`config.mk`:
```
export PLATFORM = asap7
export DESIGN_NAME = uart_tx_fifo_flat
export DESIGN_NICKNAME = d
export VERILOG_FILES = /design/src/rtl/uart_pkg.sv /design/src/rtl/uart_tx_fifo_if.sv /design/src/rtl/uart_sync_fifo.sv /design/src/rtl/uart_tx_fifo.sv /design/src/flat_wrapper.sv
export SDC_FILE = /design/constraint.sdc
export NUM_CORES = 1
export LEC_CHECK = 0
export ABC_AREA = 1
export BUFFER_PORTS_ARGS = -buffer_cell BUFx2_ASAP7_75t_R
export CORE_ASPECT_RATIO = 0.6
export CORE_UTILIZATION = 55
export CORNER = TC
export DETAILED_ROUTE_END_ITERATION = 16
export GPL_ROUTABILITY_DRIVEN = 0
export PLACE_DENSITY = 0.74
export SKIP_CTS_REPAIR_TIMING = 1
export SLEW_MARGIN = 30
export SYNTH_ARGS = -nofsm -noshare
export SYNTH_HDL_FRONTEND = slang
export SYNTH_SLANG_ARGS = --single-unit
```
`constraint.sdc`:
```
# times in ps, capacitances in fF
create_clock -name clk -period 310 [get_ports clk]
set_input_delay 15.5 -clock clk [delete_from_list [all_inputs] [get_ports clk]]
set_output_delay 15.5 -clock clk [all_outputs]
set_load 1 [all_outputs]
```
`src/rtl/uart_pkg.sv`:
```
// Shared UART definitions.
//   UART_DATA_W  : serial payload width (one byte per frame)
//   CLKS_PER_BIT : default bit period in clocks for transmitter instances
//   tx_state_t   : launch FSM states of uart_tx_fifo
package uart_pkg;

  localparam int UART_DATA_W  = 8;
  localparam int CLKS_PER_BIT = 5208;

  typedef enum logic [1:0] {
    IDLE      = 2'd0,
    LAUNCH    = 2'd1,
    WAIT_DONE = 2'd2
  } tx_state_t;

endpackage

```
`src/rtl/uart_tx_fifo_if.sv`:
```
// Bundle between uart_tx_fifo and its environment (host write port on one
// side, UART transmitter handshake on the other).
//   slave  : the buffer itself
//   master : host + transmitter, which drive writes, flush, tx_busy, tx_done
//   state  : launch FSM state, exported for observation
//
// Handshake: the buffer pulses tx_start for one cycle with tx_data valid in
// that cycle; the transmitter raises tx_busy the next cycle, holds it for the
// frame, and pulses tx_done once when the frame is on the line. A new
// tx_start is only issued from IDLE with tx_busy low.
interface uart_tx_fifo_if
  import uart_pkg::*;
#(
  parameter int ADDR_W = 4
);

  logic                   wr_en;
  logic [UART_DATA_W-1:0] wr_data;
  logic                   flush;
  logic                   full;
  logic                   empty;
  logic [ADDR_W:0]        count;
  logic                   overflow;
  logic                   tx_start;
  logic [UART_DATA_W-1:0] tx_data;
  logic                   tx_busy;
  logic                   tx_done;
  tx_state_t              state;

  modport slave (
    input  wr_en, wr_data, flush, tx_busy, tx_done,
    output full, empty, count, overflow, tx_start, tx_data, state
  );

  modport master (
    output wr_en, wr_data, flush, tx_busy, tx_done,
    input  full, empty, count, overflow, tx_start, tx_data, state
  );

endinterface

```
`src/rtl/uart_sync_fifo.sv`:
```
// Synchronous byte FIFO with first-word-fall-through read data.
//   wr_en/wr_data : push, ignored while full or flushing
//   rd_en/rd_data : pop; rd_data always shows the head entry
//   flush         : clears pointers and occupancy, dominates push/pop
//   full/empty/count : registered occupancy flags, mutually consistent
// Storage is not reset; only pointers and occupancy are.
module uart_sync_fifo
  import uart_pkg::*;
#(
  parameter int DEPTH  = 16,
  parameter int ADDR_W = 4
) (
  input  logic                   clk,
  input  logic                   rst,
  input  logic                   wr_en,
  input  logic [UART_DATA_W-1:0] wr_data,
  input  logic                   rd_en,
  output logic [UART_DATA_W-1:0] rd_data,
  input  logic                   flush,
  output logic                   full,
  output logic                   empty,
  output logic [ADDR_W:0]        count
);

  localparam logic [ADDR_W:0] DEPTH_C = (ADDR_W+1)'(DEPTH);

  logic [UART_DATA_W-1:0] mem [DEPTH];
  logic [ADDR_W-1:0]      wr_ptr;
  logic [ADDR_W-1:0]      rd_ptr;
  logic [ADDR_W:0]        count_nxt;
  logic                   wr_acc;
  logic                   rd_acc;

  // No bypass: a push into a full FIFO is dropped even if a pop happens in
  // the same cycle, because acceptance looks at the pre-edge full flag.
  assign wr_acc  = wr_en && !full  && !flush;
  assign rd_acc  = rd_en && !empty && !flush;
  assign rd_data = mem[rd_ptr];

  always_comb begin
    count_nxt = count;
    if (flush) begin
      count_nxt = '0;
    end else if (wr_acc && !rd_acc) begin
      count_nxt = count + (ADDR_W+1)'(1);
    end else if (!wr_acc && rd_acc) begin
      count_nxt = count - (ADDR_W+1)'(1);
    end
  end

  always_ff @(posedge clk) begin
    if (wr_acc) begin
      mem[wr_ptr] <= wr_data;
    end
  end

  // Pointers wrap naturally because DEPTH is a power of two.
  always_ff @(posedge clk) begin
    if (rst) begin
      wr_ptr <= '0;
      rd_ptr <= '0;
      count  <= '0;
      full   <= 1'b0;
      empty  <= 1'b1;
    end else begin
      if (flush) begin
        wr_ptr <= '0;
        rd_ptr <= '0;
      end else begin
        if (wr_acc) wr_ptr <= wr_ptr + ADDR_W'(1);
        if (rd_acc) rd_ptr <= rd_ptr + ADDR_W'(1);
      end
      count <= count_nxt;
      full  <= (count_nxt == DEPTH_C);
      empty <= (count_nxt == '0);
    end
  end

endmodule

```
`src/rtl/uart_tx_fifo.sv`:
```
// Transmit buffer in front of a UART transmitter. Host bytes are queued in a
// FIFO and launched one frame at a time over the tx_start/tx_busy/tx_done
// handshake.
//   clk, rst : system clock, synchronous active-high reset
//   bus      : uart_tx_fifo_if slave (write port, flush, occupancy flags,
//              overflow pulse, transmitter handshake, FSM state)
module uart_tx_fifo
  import uart_pkg::*;
#(
  parameter int DEPTH  = 16,
  parameter int ADDR_W = 4
) (
  input  logic          clk,
  input  logic          rst,
  uart_tx_fifo_if.slave bus
);

  tx_state_t              state;
  tx_state_t              state_nxt;
  logic                   pop;
  logic                   tx_start_r;
  logic [UART_DATA_W-1:0] tx_data_r;
  logic                   overflow_r;
  logic                   fifo_full;
  logic                   fifo_empty;
  logic [ADDR_W:0]        fifo_count;
  logic [UART_DATA_W-1:0] head;

  uart_sync_fifo #(
    .DEPTH  (DEPTH),
    .ADDR_W (ADDR_W)
  ) u_fifo (
    .clk     (clk),
    .rst     (rst),
    .wr_en   (bus.wr_en),
    .wr_data (bus.wr_data),
    .rd_en   (pop),
    .rd_data (head),
    .flush   (bus.flush),
    .full    (fifo_full),
    .empty   (fifo_empty),
    .count   (fifo_count)
  );

  // The FIFO head is consumed only on the IDLE->LAUNCH transition. A flush
  // in the same cycle suppresses the launch so no flushed byte escapes.
  always_comb begin
    state_nxt = state;
    pop       = 1'b0;
    case (state)
      IDLE: begin
        if (!fifo_empty && !bus.tx_busy && !bus.flush) begin
          pop       = 1'b1;
          state_nxt = LAUNCH;
        end
      end
      LAUNCH: begin
        if (bus.tx_busy) state_nxt = WAIT_DONE;
      end
      WAIT_DONE: begin
        if (bus.tx_done) state_nxt = IDLE;
      end
      default: state_nxt = IDLE;
    endcase
  end

  always_ff @(posedge clk) begin
    if (rst) begin
      state      <= IDLE;
      tx_start_r <= 1'b0;
      tx_data_r  <= '0;
      overflow_r <= 1'b0;
    end else begin
      state      <= state_nxt;
      tx_start_r <= pop;
      if (pop) tx_data_r <= head;
      // A flushed write is dropped silently, not counted as overflow.
      overflow_r <= bus.wr_en && fifo_full && !bus.flush;
    end
  end

  assign bus.full     = fifo_full;
  assign bus.empty    = fifo_empty;
  assign bus.count    = fifo_count;
  assign bus.overflow = overflow_r;
  assign bus.tx_start = tx_start_r;
  assign bus.tx_data  = tx_data_r;
  assign bus.state    = state;

endmodule
```
`src/flat_wrapper.sv`:
```
// flat-port wrapper written by rule: the top's interface ports become plain ports
module uart_tx_fifo_flat import uart_pkg::*;
#(
  parameter int DEPTH  = 16,
  parameter int ADDR_W = 4
)
  (clk, rst, bus_wr_en, bus_wr_data, bus_flush, bus_tx_busy, bus_tx_done, bus_full, bus_empty, bus_count, bus_overflow, bus_tx_start, bus_tx_data, bus_state);
  uart_tx_fifo_if #(.ADDR_W(ADDR_W)) bus_i ();
  input  logic clk;
  input  logic rst;
  input wire logic [$bits(bus_i.wr_en)-1:0] bus_wr_en;
  input wire logic [$bits(bus_i.wr_data)-1:0] bus_wr_data;
  input wire logic [$bits(bus_i.flush)-1:0] bus_flush;
  input wire logic [$bits(bus_i.tx_busy)-1:0] bus_tx_busy;
  input wire logic [$bits(bus_i.tx_done)-1:0] bus_tx_done;
  output wire logic [$bits(bus_i.full)-1:0] bus_full;
  output wire logic [$bits(bus_i.empty)-1:0] bus_empty;
  output wire logic [$bits(bus_i.count)-1:0] bus_count;
  output wire logic [$bits(bus_i.overflow)-1:0] bus_overflow;
  output wire logic [$bits(bus_i.tx_start)-1:0] bus_tx_start;
  output wire logic [$bits(bus_i.tx_data)-1:0] bus_tx_data;
  output wire logic [$bits(bus_i.state)-1:0] bus_state;
  assign bus_i.wr_en = bus_wr_en;
  assign bus_i.wr_data = bus_wr_data;
  assign bus_i.flush = bus_flush;
  assign bus_i.tx_busy = bus_tx_busy;
  assign bus_i.tx_done = bus_tx_done;
  assign bus_full = bus_i.full;
  assign bus_empty = bus_i.empty;
  assign bus_count = bus_i.count;
  assign bus_overflow = bus_i.overflow;
  assign bus_tx_start = bus_i.tx_start;
  assign bus_tx_data = bus_i.tx_data;
  assign bus_state = bus_i.state;
  uart_tx_fifo #(.DEPTH(DEPTH), .ADDR_W(ADDR_W)) u_core (.clk(clk), .rst(rst), .bus(bus_i));
endmodule
```
* Yosys cells after proc, flatten, opt, wreduce, memory -nomap -nowiden
Memory sizes are Yosys's and may differ from the RTL's. A register that Yosys moved wholly into a read port is not among the register bits.
Cells that the tools add are included.
** Word-level totals
- Bits in writable memories :: 128
- Bits of input ports :: 14
- Word-level logic and storage cells :: 50
- Register bits :: 19
- Memories :: 1
- Output and inout bits :: 19
** Operators by class
- Reduce and logical (&&, ||, !) cells :: 20
- Equal/unequal tests :: 6
- Add/subtract/negate cells :: 4
- Muxes and demuxes :: 11
** Memories
- u_core.u_fifo.mem :: words 16, width 8, read ports 1, clocked after memory_dff 1, wr ports 1, line uart_sync_fifo.sv:27 : logic [UART_DATA_W-1:0] mem [DEPTH];
** Operator list (number)
- two-way mux 5 bit :: 3
- logical AND 1 bit :: 10
- adder 4 x 1 -> 4 bit, second input constant :: 2
- zero test 1 bit :: 6
- two-way mux 2 bit :: 3
- case mux 2 bit (3 select lines) :: 1
- adder 5 x 1 -> 5 bit, second input constant :: 1
- == test 5 bit, second input constant :: 1
- zero test 5 bit :: 1
- subtractor 5 x 1 -> 5 bit, second input constant :: 1
- two-way mux 1 bit :: 4
- != test 2 bit, second input constant :: 2
- AND reduction 3 bit :: 1
- == test 2 x 1 -> 1 bit, second input constant :: 1
- == test 2 bit, second input constant :: 1
- zero test 2 bit :: 1
- != test 2 x 1 -> 1 bit, second input constant :: 1
- OR reduction 2 bit :: 1

* Depth between registers and ports, before layout
Gate-level depths: netlist of run 1.
- Depth in word-level cells :: 12
- Mapped depth :: 11
- Gate-level depth less buffers :: 10

* Hierarchy
Synthesis of run 1 repeated with hierarchy kept, for this count alone.
** Second synthesis, totals
- Cells, all modules :: 827
- Area total of the unflattened synthesis :: 108.927 um^2
** By module, submodules not included
- uart_sync_fifo :: area an instance 99.611 um^2, cells an instance 761, instances 1, sequential area each 42.865 um^2
- uart_tx_fifo :: area an instance 9.317 um^2, cells an instance 66, instances 1, sequential area each 3.499 um^2

* Worst setup path after synthesis of run 1
Ideal clock, no wire load.
- Path type :: register -> register
- Start point :: register u_core.u_fifo.full
- End point :: memory u_core.u_fifo.mem[11][0]
- Slack :: 41.7 ps
- Buffers on the path :: 2
- Setup time :: 18.2 ps
- Clock period less this slack :: 268.3 ps
- Required time :: 291.8 ps
- Stages on the path, launching flop included :: 8
- Arrival :: 250.1 ps
- Cell sequence :: DFFHQNx1 NAND2x2 NOR2x2 BUFx6f AND3x4 NAND2x2 BUFx2 OA21x2
** On the way
- Longest elaborated chain between the ends :: 5
** Ends and longest elaborated chain
- start: declaration :: line uart_sync_fifo.sv:20 : output logic full,
- start signal: assignment :: line uart_sync_fifo.sv:74 : full <= (count_nxt == DEPTH_C);
- zero test 1 bit :: line uart_sync_fifo.sv:36 : assign wr_acc = wr_en && !full && !flush;
- logical AND 1 bit (2 in a row) :: line uart_sync_fifo.sv:36
- two-way mux 1 bit :: line uart_sync_fifo.sv:52 : if (wr_acc) begin
- two-way mux 1 bit (not written as such) :: line uart_sync_fifo.sv:53 : mem[wr_ptr] <= wr_data;
- end: declaration :: line uart_sync_fifo.sv:27
No other way between the ends.

* Worst setup path in the final report of run 1
- Start point :: register u_core.u_fifo.full
- End point :: memory u_core.u_fifo.mem[10][0]
Same word-level chain as after synthesis.

==> results.py, run 1 <==
metrics = {
    "setup_path": {
        "cp-start-kind": "flip-flop",
        "r2r-start": "u_core.u_fifo.full",
        "path_class": "flip-flop to flip-flop",
        "reg2reg_slack_ps": 25,
        "cp.required_ps": 390,
        "reg2reg_depth": 7,
        "worstReg2RegEnd": "u_core.u_fifo.mem[10][0]",
        "critPathArrivalTime_ps": 365,
        "cp_max_fo": 16,
        "endpoint_kind": "flip-flop",
    },
    "drt": {
        "detail-route-antenna-nets": 0,
        "finalWirelength_mm": 2.13,
        "routedWlPerCell_um": 2.21,
        "drc": 0,
        "num_vias": 7219,
        "drtIter0Drc": 117,
        "dr.pass1.iters": 4,
        "via_per_inst": 7.50,
    },
    "sta": {
        "setup_viol": 0,
        "fin_crit_sh_pct": 91.8,
        "tightest_slew_ps": 112,
        "slew_headroom_pct": 65.0,
        "fin_tns_setup_ps": 0,
        "layout_min_cycle_time_ps": 285,
        "rsz0062_at_grt": "false",
        "maxSlewViolCount": 0,
        "hold_violations": 0,
        "fmax_ghz": 3.51,
        "finClkSkew_ps": 6.37,
    },
    "global_route": {
        "grt_max_degree": 50,
        "grt_usage_pct": 10.1,
        "grt_pass1_vias": 6324,
        "grt_pass1_wl_mm": 3.25,
        "grt.overflow.total": 0,
    },
    "worst_hold_path": {
        "hold_start": "bus_wr_data[0]",
        "holdPathEnd": "u_core.u_fifo.mem[12][0]",
        "worst_hold_path_type": "primary input to flip-flop",
        "min_path_cells": 4,
    },
    "synthesis": {
        "synth.top_cell.area_share_pct": 42.4,
        "synth_fp_nets": 837,
        "ys_types": 24,
        "synthArstFlopShare_pct": 0,
        "synth_area_leaders": "DFFHQNx1 42%, AO21x1 14%, OA21x2 9.0%, NAND2x1 8.9%, NOR2x1 5.3%",
        "ys.flop_type": "DFFHQNx1",
        "syn_avg_cell_area_um2": 0.130,
        "yosys.area.top_type": "DFFHQNx1",
        "synth_warnings": 1,
        "ys_ff_latch": 155,
        "ys_seq_area_share_pct": 42.4,
        "syn_area_um2": 107,
        "synth_cells": 823,
    },
    "clock_network": {
        "cts_num_sinks": 155,
        "cts_buffer_depth": 2,
        "cts_root_buf": "BUFx4",
        "clk_pin_slew_ps": 17,
        "numCtsBuffers": 17,
        "clock_latency_ps": 87,
        "tritoncts": "done",
        "cts_max_level": 4,
    },
    "power": {
        "power_mw": 1.37,
        "power_density_nw_per_um2": 11700,
        "irDropWorstVdd_v": 0.00586,
        "leakage_nw": 119,
    },
    "die": {
        "num_io_pins": 33,
        "dieArea_um2": 255,
        "initial_utilization_pct": 56.5,
        "fp-row-count": 39,
        "die-width_um": 20.0,
        "core_area_um2": 189,
        "die_h_um": 12.8,
    },
    "cells_and_area": {
        "area_growth_syn_to_layout_pct": 10.0,
        "layout-drive-gt1-share_pct": 29.2,
        "final_cells": 962,
        "utilization_pct": 62.2,
        "nets": 885,
        "antenna_cells": 0,
    },
    "status": {
        "status": "finished, final reports clean",
    },
    "placed_design": {
        "dp_cells": 890,
        "portBuffers": 32,
        "hpwl_mm": 1.41,
    },
    "job": {
        "maxCapViolations": 0,
    },
}
worst max-delay path by stage:
stage | start | slack, ps | cells past startpoint | end
after global placement | u_core.u_fifo.full | 32 | 6 | u_core.u_fifo.mem[10][1]
after CTS | u_core.u_fifo.full | 25 | 7 | u_core.u_fifo.mem[10][0]
after floorplan | u_core.u_fifo.full | 42 | 7 | u_core.u_fifo.mem[11][0]
after detailed placement | u_core.u_fifo.full | 28 | 6 | u_core.u_fifo.mem[10][7]
final | u_core.u_fifo.full | 25 | 7 | u_core.u_fifo.mem[10][0]
after global routing | u_core.u_fifo.full | 13 | 7 | u_core.u_fifo.mem[10][0]
cell usage after synthesis (7+ instances only):
| master | instances |
|---|---|
| NAND3x1 | 7 |
| AND2x2 | 11 |
| BUFx2 | 53 |
| DFFHQNx1 | 155 |
| AOI21x1 | 44 |
| AO21x1 | 166 |
| AND3x1 | 18 |
| NAND2x2 | 9 |
| NAND2x1 | 109 |
| NOR2x1 | 65 |
| INVx1 | 35 |
| OAI21x1 | 14 |
| OA21x2 | 94 |
| OR3x1 | 13 |
power by group:
part,internal [mW],switching [mW]
Combinational,0.0593,0.0581
Clock,0.331,0.261
Sequential,0.640,0.0239
stage by stage:
step / area (um2) / setup slack, ps / hold slack (ps)
2_1_floorplan: 107 / 41.7 / 18.8
3_3_place_gp: 108 / 31.7 / 40.5
3_5_place_dp: 108 / 28.0 / 40.5
4_1_cts: 114 / 25.5 / -52.1
5_1_grt: 117 / 12.8 / 0.755
6_report: 117 / 25.3 / 3.92
cells in the final DEF (no fill, tap or decap), types with 17 or more instances in the layout:
master,count
AND3x1,18
AO21x1,166
AOI21x1,44
BUFx10,17
BUFx2,72
DFFHQNx1,154
INVx1,34
NAND2x1,109
NOR2x1,65
OA21x2,94
cell families (layout without fill, tap and decap cells):
kind of cell	Yosys count	after routing	share of synthesized area [%]
AO/OA/AOI/OAI	320	320	29.2
AND/OR/NAND/NOR	246	246	22.0
flip-flops	155	155	42.4
buffers and inverters	99	160	5.96
XOR/XNOR	3	3	0.451
sequential cells by signal, indices dropped and copies added, names as in the netlist:
name,cells
u_core.u_fifo.mem,128
u_core.bus.tx_data,8
u_core.u_fifo.count,5
u_core.u_fifo.rd_ptr,4
u_core.u_fifo.wr_ptr,4
u_core.bus.state,2
u_core.bus.overflow,1
u_core.bus.tx_start,1
u_core.u_fifo.empty,1
u_core.u_fifo.full,1
layout make-up:
| type | instances | area (um2) |
|---|---|---|
| fillers | 879 | 71.4 |
| flip-flops and latches | 155 | 45.2 |
| clock buffers | 21 | 4.56 |
| repair buffers | 88 | 6.77 |
| well taps | 78 | 2.27 |
| multi-input cells | 569 | 55.1 |
| inverters | 40 | 1.87 |
| clock inverters | 11 | 1.57 |
worst max-delay path, cell delays in order, from the launching register on:
cell and delay, ps:
DFFHQNx1 61, NAND2x2 30, NOR2x2 28, BUFx3 33, AND3x4 34, NAND2x2 40, NOR2x1 20, AO21x1 25
metal layers:
layer / wire, um / vias up / global-route usage [%]
M5: 25 / 0 / 2.02
M4: 243 / 29 / 3.13
M2: 920 / 3942 / 26.7
M6: 0 / 0 / 0
M1: - / 2841 / -
M3: 937 / 407 / 17.8
M7: 0 / - / 0
No activity file was read; power rests on OpenSTA's default activity.
==> run 2, diff against run 1 <==
Settings changed: ABC_AREA 1 to unset.
Clock period 310 ps to 309 ps, I/O delays scaled along.
==> results.py, run 2 <==
metrics = {
    "setup_path": {
        "r2r-start": "u_core.u_fifo.rd_ptr[0]",
        "reg2reg_slack_ps": 3,
        "worstReg2RegEnd": "u_core.bus.tx_data[3]",
        "critPathArrivalTime_ps": 389,
        "path_class": "flip-flop to flip-flop",
        "cp.required_ps": 392,
        "cp-startpoint": "u_core.u_fifo.rd_ptr[0]",
        "endpoint_kind": "flip-flop",
        "cp_max_fo": 44,
        "cp-start-kind": "flip-flop",
        "reg2reg_depth": 6,
    },
    "sta": {
        "fin_crit_sh_pct": 99.1,
        "hold_violations": 0,
        "fin_tns_setup_ps": 0,
        "fmax_ghz": 3.27,
        "finClkSkew_ps": 5.81,
        "worst_slack_ps": 2.90,
        "slew_headroom_pct": 57.7,
        "rsz0062_at_grt": "false",
        "setup_viol": 0,
        "layout_min_cycle_time_ps": 306,
        "tightest_slew_ps": 135,
        "maxSlewViolCount": 0,
    },
    "power": {
        "p_sw_share_pct": 23.3,
        "switchingPower_uw": 321,
        "power_mw": 1.38,
        "pwr-share-seq_pct": 47.2,
        "power_density_nw_per_um2": 11700,
        "power.internal_mw": 1.06,
        "combPwrFrac_pct": 8.3,
        "p_clk_share_pct": 44.5,
        "irDropWorstVdd_v": 0.00428,
        "leakage_nw": 120,
    },
    "synthesis": {
        "synth_cells": 865,
        "netlist_top_cells_count": "155 x DFFHQNx1, 124 x NAND2x1, 90 x INVx1",
        "syn_area_um2": 108,
        "synth.most_common_cell": "DFFHQNx1",
        "synth_area_leaders": "DFFHQNx1 42%, NAND2x1 10%, OA211x2 7.8%, AO21x1 6.1%, NOR2x1 6.1%",
        "yosys.area.top_type": "DFFHQNx1",
        "synth_warnings": 1,
        "syn_avg_cell_area_um2": 0.125,
        "synthArstFlopShare_pct": 0,
        "synth_fp_nets": 879,
        "ys_seq_area_share_pct": 41.8,
        "ys_types": 32,
        "synth.top_cell.area_share_pct": 41.8,
        "ys_ff_latch": 155,
        "ys.flop_type": "DFFHQNx1",
    },
    "global_route": {
        "grt_pass1_vias": 6648,
        "grt.overflow.total": 0,
        "grt_pass1_wl_mm": 3.39,
        "grt_usage_pct": 10.5,
        "grt_max_degree": 45,
    },
    "die": {
        "dieArea_um2": 259,
        "num_io_pins": 33,
        "die-width_um": 20.1,
        "die_h_um": 12.9,
        "initial_utilization_pct": 56.9,
        "core_area_um2": 190,
        "fp-row-count": 39,
    },
    "drt": {
        "drc": 0,
        "num_vias": 7532,
        "finalWirelength_mm": 2.20,
        "via_per_inst": 7.55,
        "dr.pass1.iters": 4,
        "routedWlPerCell_um": 2.21,
        "detail-route-antenna-nets": 0,
        "drtIter0Drc": 217,
    },
    "clock_network": {
        "numCtsBuffers": 17,
        "clk_pin_slew_ps": 18,
        "tritoncts": "done",
        "cts_buffer_depth": 2,
        "cts_root_buf": "BUFx4",
        "clock_latency_ps": 87,
        "cts_max_level": 4,
        "cts_num_sinks": 155,
    },
    "cells_and_area": {
        "layout-drive-gt1-share_pct": 32.0,
        "area_growth_syn_to_layout_pct": 8.66,
        "fillers": 923,
        "largest_reg_flops": 128,
        "final_cell_mix": "154 x DFFHQNx1, 124 x NAND2x1, 90 x INVx1",
        "antenna_cells": 0,
        "utilization_pct": 61.9,
        "largest_register": "u_core.u_fifo.mem",
        "nets": 921,
        "final_common_cell": "DFFHQNx1",
    },
    "worst_hold_path": {
        "hold_start": "bus_flush",
        "holdPathEnd": "u_core.u_fifo.count[3]",
        "worst_hold_path_type": "primary input to flip-flop",
        "min_path_cells": 5,
    },
    "job": {
        "maxCapViolations": 0,
    },
    "status": {
        "status": "finished, final reports clean",
    },
    "placed_design": {
        "portBuffers": 32,
        "hpwl_mm": 1.49,
        "post-place-ws_ps": 12.2,
    },
}
## run 2: cell types whose count changed after synthesis, sizes merged, moves of 10 or more
cell,previous run,this run
AO21,166,77
OA211,2,72
INV,40,97
AOI21,44,5
OR3,13,51
OA21,94,59
AND3,20,34
OAI21,14,3
BUF,59,69
NOR2,69,79
## run 2: through the flow
| step | cell area, um2 | hold WS [ps] | std cells |
|---|---|---|---|
| 4_1_cts | 115 | -54.2 | 966 |
| 6_report | 118 | 3.80 | 997 |
| 3_3_place_gp | 109 | 36.6 | 935 |
| 3_5_place_dp | 109 | 38.4 | 935 |
| 5_1_grt | 118 | 1.84 | 997 |
| 2_1_floorplan | 108 | 10.2 | 865 |
## run 2: worst max path at each step
stage                              end  slack, ps  cells past startpoint
6_report         u_core.bus.tx_data[3]          3                      6
3_3_place_gp     u_core.bus.tx_data[4]         14                      8
5_1_grt          u_core.bus.tx_data[1]          1                      8
2_1_floorplan  u_core.u_fifo.mem[7][6]         29                      8
4_1_cts          u_core.bus.tx_data[6]          7                      7
3_5_place_dp     u_core.bus.tx_data[4]         12                      8
## run 2: worst max-delay path, stage by stage, from the launching register on
cell      delay (ps)
DFFHQNx3          77
BUFx6f            37
OA211x2           51
OR3x1             33
AND3x1            20
OR3x1             28
OA211x2           35
## run 2: kinds of logic (layout without fill, tap and decap cells)
group	count (synthesis)	after routing	share of synthesized area, %
simple gates	320	320	26.6
buf+inv	166	220	10.0
xor+xnor	7	7	1.04
flops	155	155	41.8
compound gates	217	217	20.5
## run 2: metal layers
| layer | part of all wire (%) | wire (um) | vias to the layer above | global-route usage (%) |
|---|---|---|---|---|
| M1 | - | - | 2932 | - |
| M2 | 42 | 927 | 4069 | 26.9 |
| M3 | 46 | 1000 | 479 | 19.3 |
| M4 | 11 | 241 | 52 | 3.07 |
| M5 | 1.5 | 32 | 0 | 1.79 |
| M6 | 0 | 0 | 0 | 0 |
| M7 | 0 | 0 | - | 0 |
## run 2: power groups by stage
stage / clock, mW / sequential [mW] / combinational (mW)
6_report: 0.613 / 0.651 / 0.114
5_1_grt: 0.635 / 0.652 / 0.120
4_1_cts: 0.616 / 0.652 / 0.108
3_5_place_dp: 0 / 0.671 / 0.107
3_3_place_gp: 0 / 0.671 / 0.106
2_1_floorplan: 0 / 0.668 / 0.0926
## run 2: cell type report
class,instances,area (um2),area share [%]
tap,78,2.27,1.94
clock inverter,8,0.802,0.682
multi-input combinational,544,52.1,44.3
timing repair buffer,92,7.60,6.46
clock buffer,23,5.12,4.35
sequential,155,45.2,38.5
inverter,97,4.40,3.75
==> run 3, diff against run 2 <==
Settings changed: CTS_BUF_LIST set to BUFx4_ASAP7_75t_R.
==> results.py, run 3 (synthesis gave the netlist of run 2 again) <==
metrics = {
    "setup_path": {
        "critPathArrivalTime_ps": 388,
        "cp-start-kind": "flip-flop",
        "endpoint_kind": "flip-flop",
        "cp_max_fo": 44,
        "cp.required_ps": 387,
        "path_class": "flip-flop to flip-flop",
    },
    "cells_and_area": {
        "fillers": 928,
        "area_growth_syn_to_layout_pct": 6.34,
        "largest_reg_flops": 128,
        "final_common_cell": "DFFHQNx1",
        "final_cell_mix": "154 x DFFHQNx1, 124 x NAND2x1, 90 x INVx1",
        "nets": 927,
        "largest_register": "u_core.u_fifo.mem",
        "antenna_cells": 0,
        "layout-drive-gt1-share_pct": 32.4,
    },
    "sta": {
        "worst_slack_ps": -1.11,
        "rsz0062_at_grt": "false",
        "fin_crit_sh_pct": 100,
        "fin_tns_setup_ps": -1.20,
        "tightest_slew_ps": 131,
        "maxSlewViolCount": 0,
        "fmax_ghz": 3.22,
        "layout_min_cycle_time_ps": 310,
        "slew_headroom_pct": 59.0,
        "setup_viol": 2,
        "hold_violations": 0,
        "finClkSkew_ps": 6.53,
    },
    "die": {
        "num_io_pins": 33,
        "initial_utilization_pct": 56.9,
        "fp-row-count": 39,
        "die_h_um": 12.9,
        "dieArea_um2": 259,
        "die-width_um": 20.1,
        "core_area_um2": 190,
    },
    "drt": {
        "drt-m2-wl_um": 927,
        "wl_m4_um": 259,
        "routedWlPerCell_um": 2.22,
        "num_vias": 7566,
        "drc": 0,
        "dr_wl_m3_mm": 1.01,
        "drtIter0Drc": 194,
        "dr.pass1.iters": 3,
        "finalWirelength_mm": 2.23,
        "via_per_inst": 7.54,
        "detail-route-antenna-nets": 0,
    },
    "clock_network": {
        "clk_pin_slew_ps": 28,
        "clock_latency_ps": 79,
        "tritoncts": "done",
        "cts_root_buf": "BUFx4",
        "numCtsBuffers": 17,
        "cts_max_level": 4,
        "cts_buffer_depth": 2,
        "cts_num_sinks": 155,
    },
    "worst_hold_path": {
        "worst_hold_path_type": "primary input to flip-flop",
    },
    "status": {
        "status": "finished, violations left",
        "violations": "setup timing",
    },
    "placed_design": {
        "hpwl_mm": 1.49,
        "portBuffers": 32,
    },
    "power": {
        "power_density_nw_per_um2": 9700,
        "power_mw": 1.12,
        "leakage_nw": 115,
        "irDropWorstVdd_v": 0.00389,
    },
    "global_route": {
        "grt_pass1_vias": 6643,
        "grt.overflow.total": 0,
        "grt_usage_pct": 10.3,
        "grt_pass1_wl_mm": 3.36,
        "grt_max_degree": 45,
    },
    "job": {
        "maxCapViolations": 0,
    },
}
## run 3: cell count changes in the layout (fill, tap and decap cells not counted), sizes merged
cell / before / now
INV: 105 / 111
## run 3: power by group
| part | switching (mW) | leakage [nW] | internal [mW] |
|---|---|---|---|
| Clock | 0.232 | 3.49 | 0.121 |
| Sequential | 0.0194 | 33.5 | 0.627 |
| Combinational | 0.0520 | 78.4 | 0.0641 |
## run 3: metal layers
metal  global-route usage [%]  share of wire, %  up-vias
M1                          -                 -     2944
M2                       26.5                42     4074
M3                       19.1                45      499
M4                       2.92                12       47
M5                       1.70               1.5        2
M6                          0                 0        0
M7                          0                 0        -
## run 3: worst paths after layout
check,start,to,slack [ps],cells past startpoint
min,bus_tx_busy,u_core.bus.state[0],6,5
min reg2reg,u_core.u_fifo.mem[3][0],u_core.u_fifo.mem[3][0],54,1
max reg2reg,u_core.u_fifo.rd_ptr[0],u_core.bus.tx_data[3],-1,6
max,u_core.u_fifo.rd_ptr[0],u_core.bus.tx_data[3],-1,6
## run 3: per-stage QoR
step	cell area [um2]	setup slack, ps	util [%]	hold slack, ps	std cells
global placement	109	14.4	57.5	36.6	935
global route	115	1.41	60.6	1.72	1003
detailed placement	109	12.2	57.5	38.4	935
floorplan	108	28.8	-	10.2	865
finish	115	-1.11	60.6	5.67	1003
CTS	112	7.35	59.1	-49.4	966
## run 3: worst max-delay path, stage by stage (launching register included)
cell	delay, ps
DFFHQNx3	80
BUFx6f	36
OA211x2	53
OR3x1	33
AND3x1	20
OR3x1	28
OA211x2	35
## run 3: final cells by class
type	count	area (um2)	share of cell area, %
multi-input combinational	544	52.1	45.3
sequential	155	45.2	39.3
timing repair buffer	98	8.03	6.99
inverter	97	4.40	3.83
tap	78	2.27	1.98
clock buffer	17	1.74	1.51
clock inverter	14	1.24	1.08
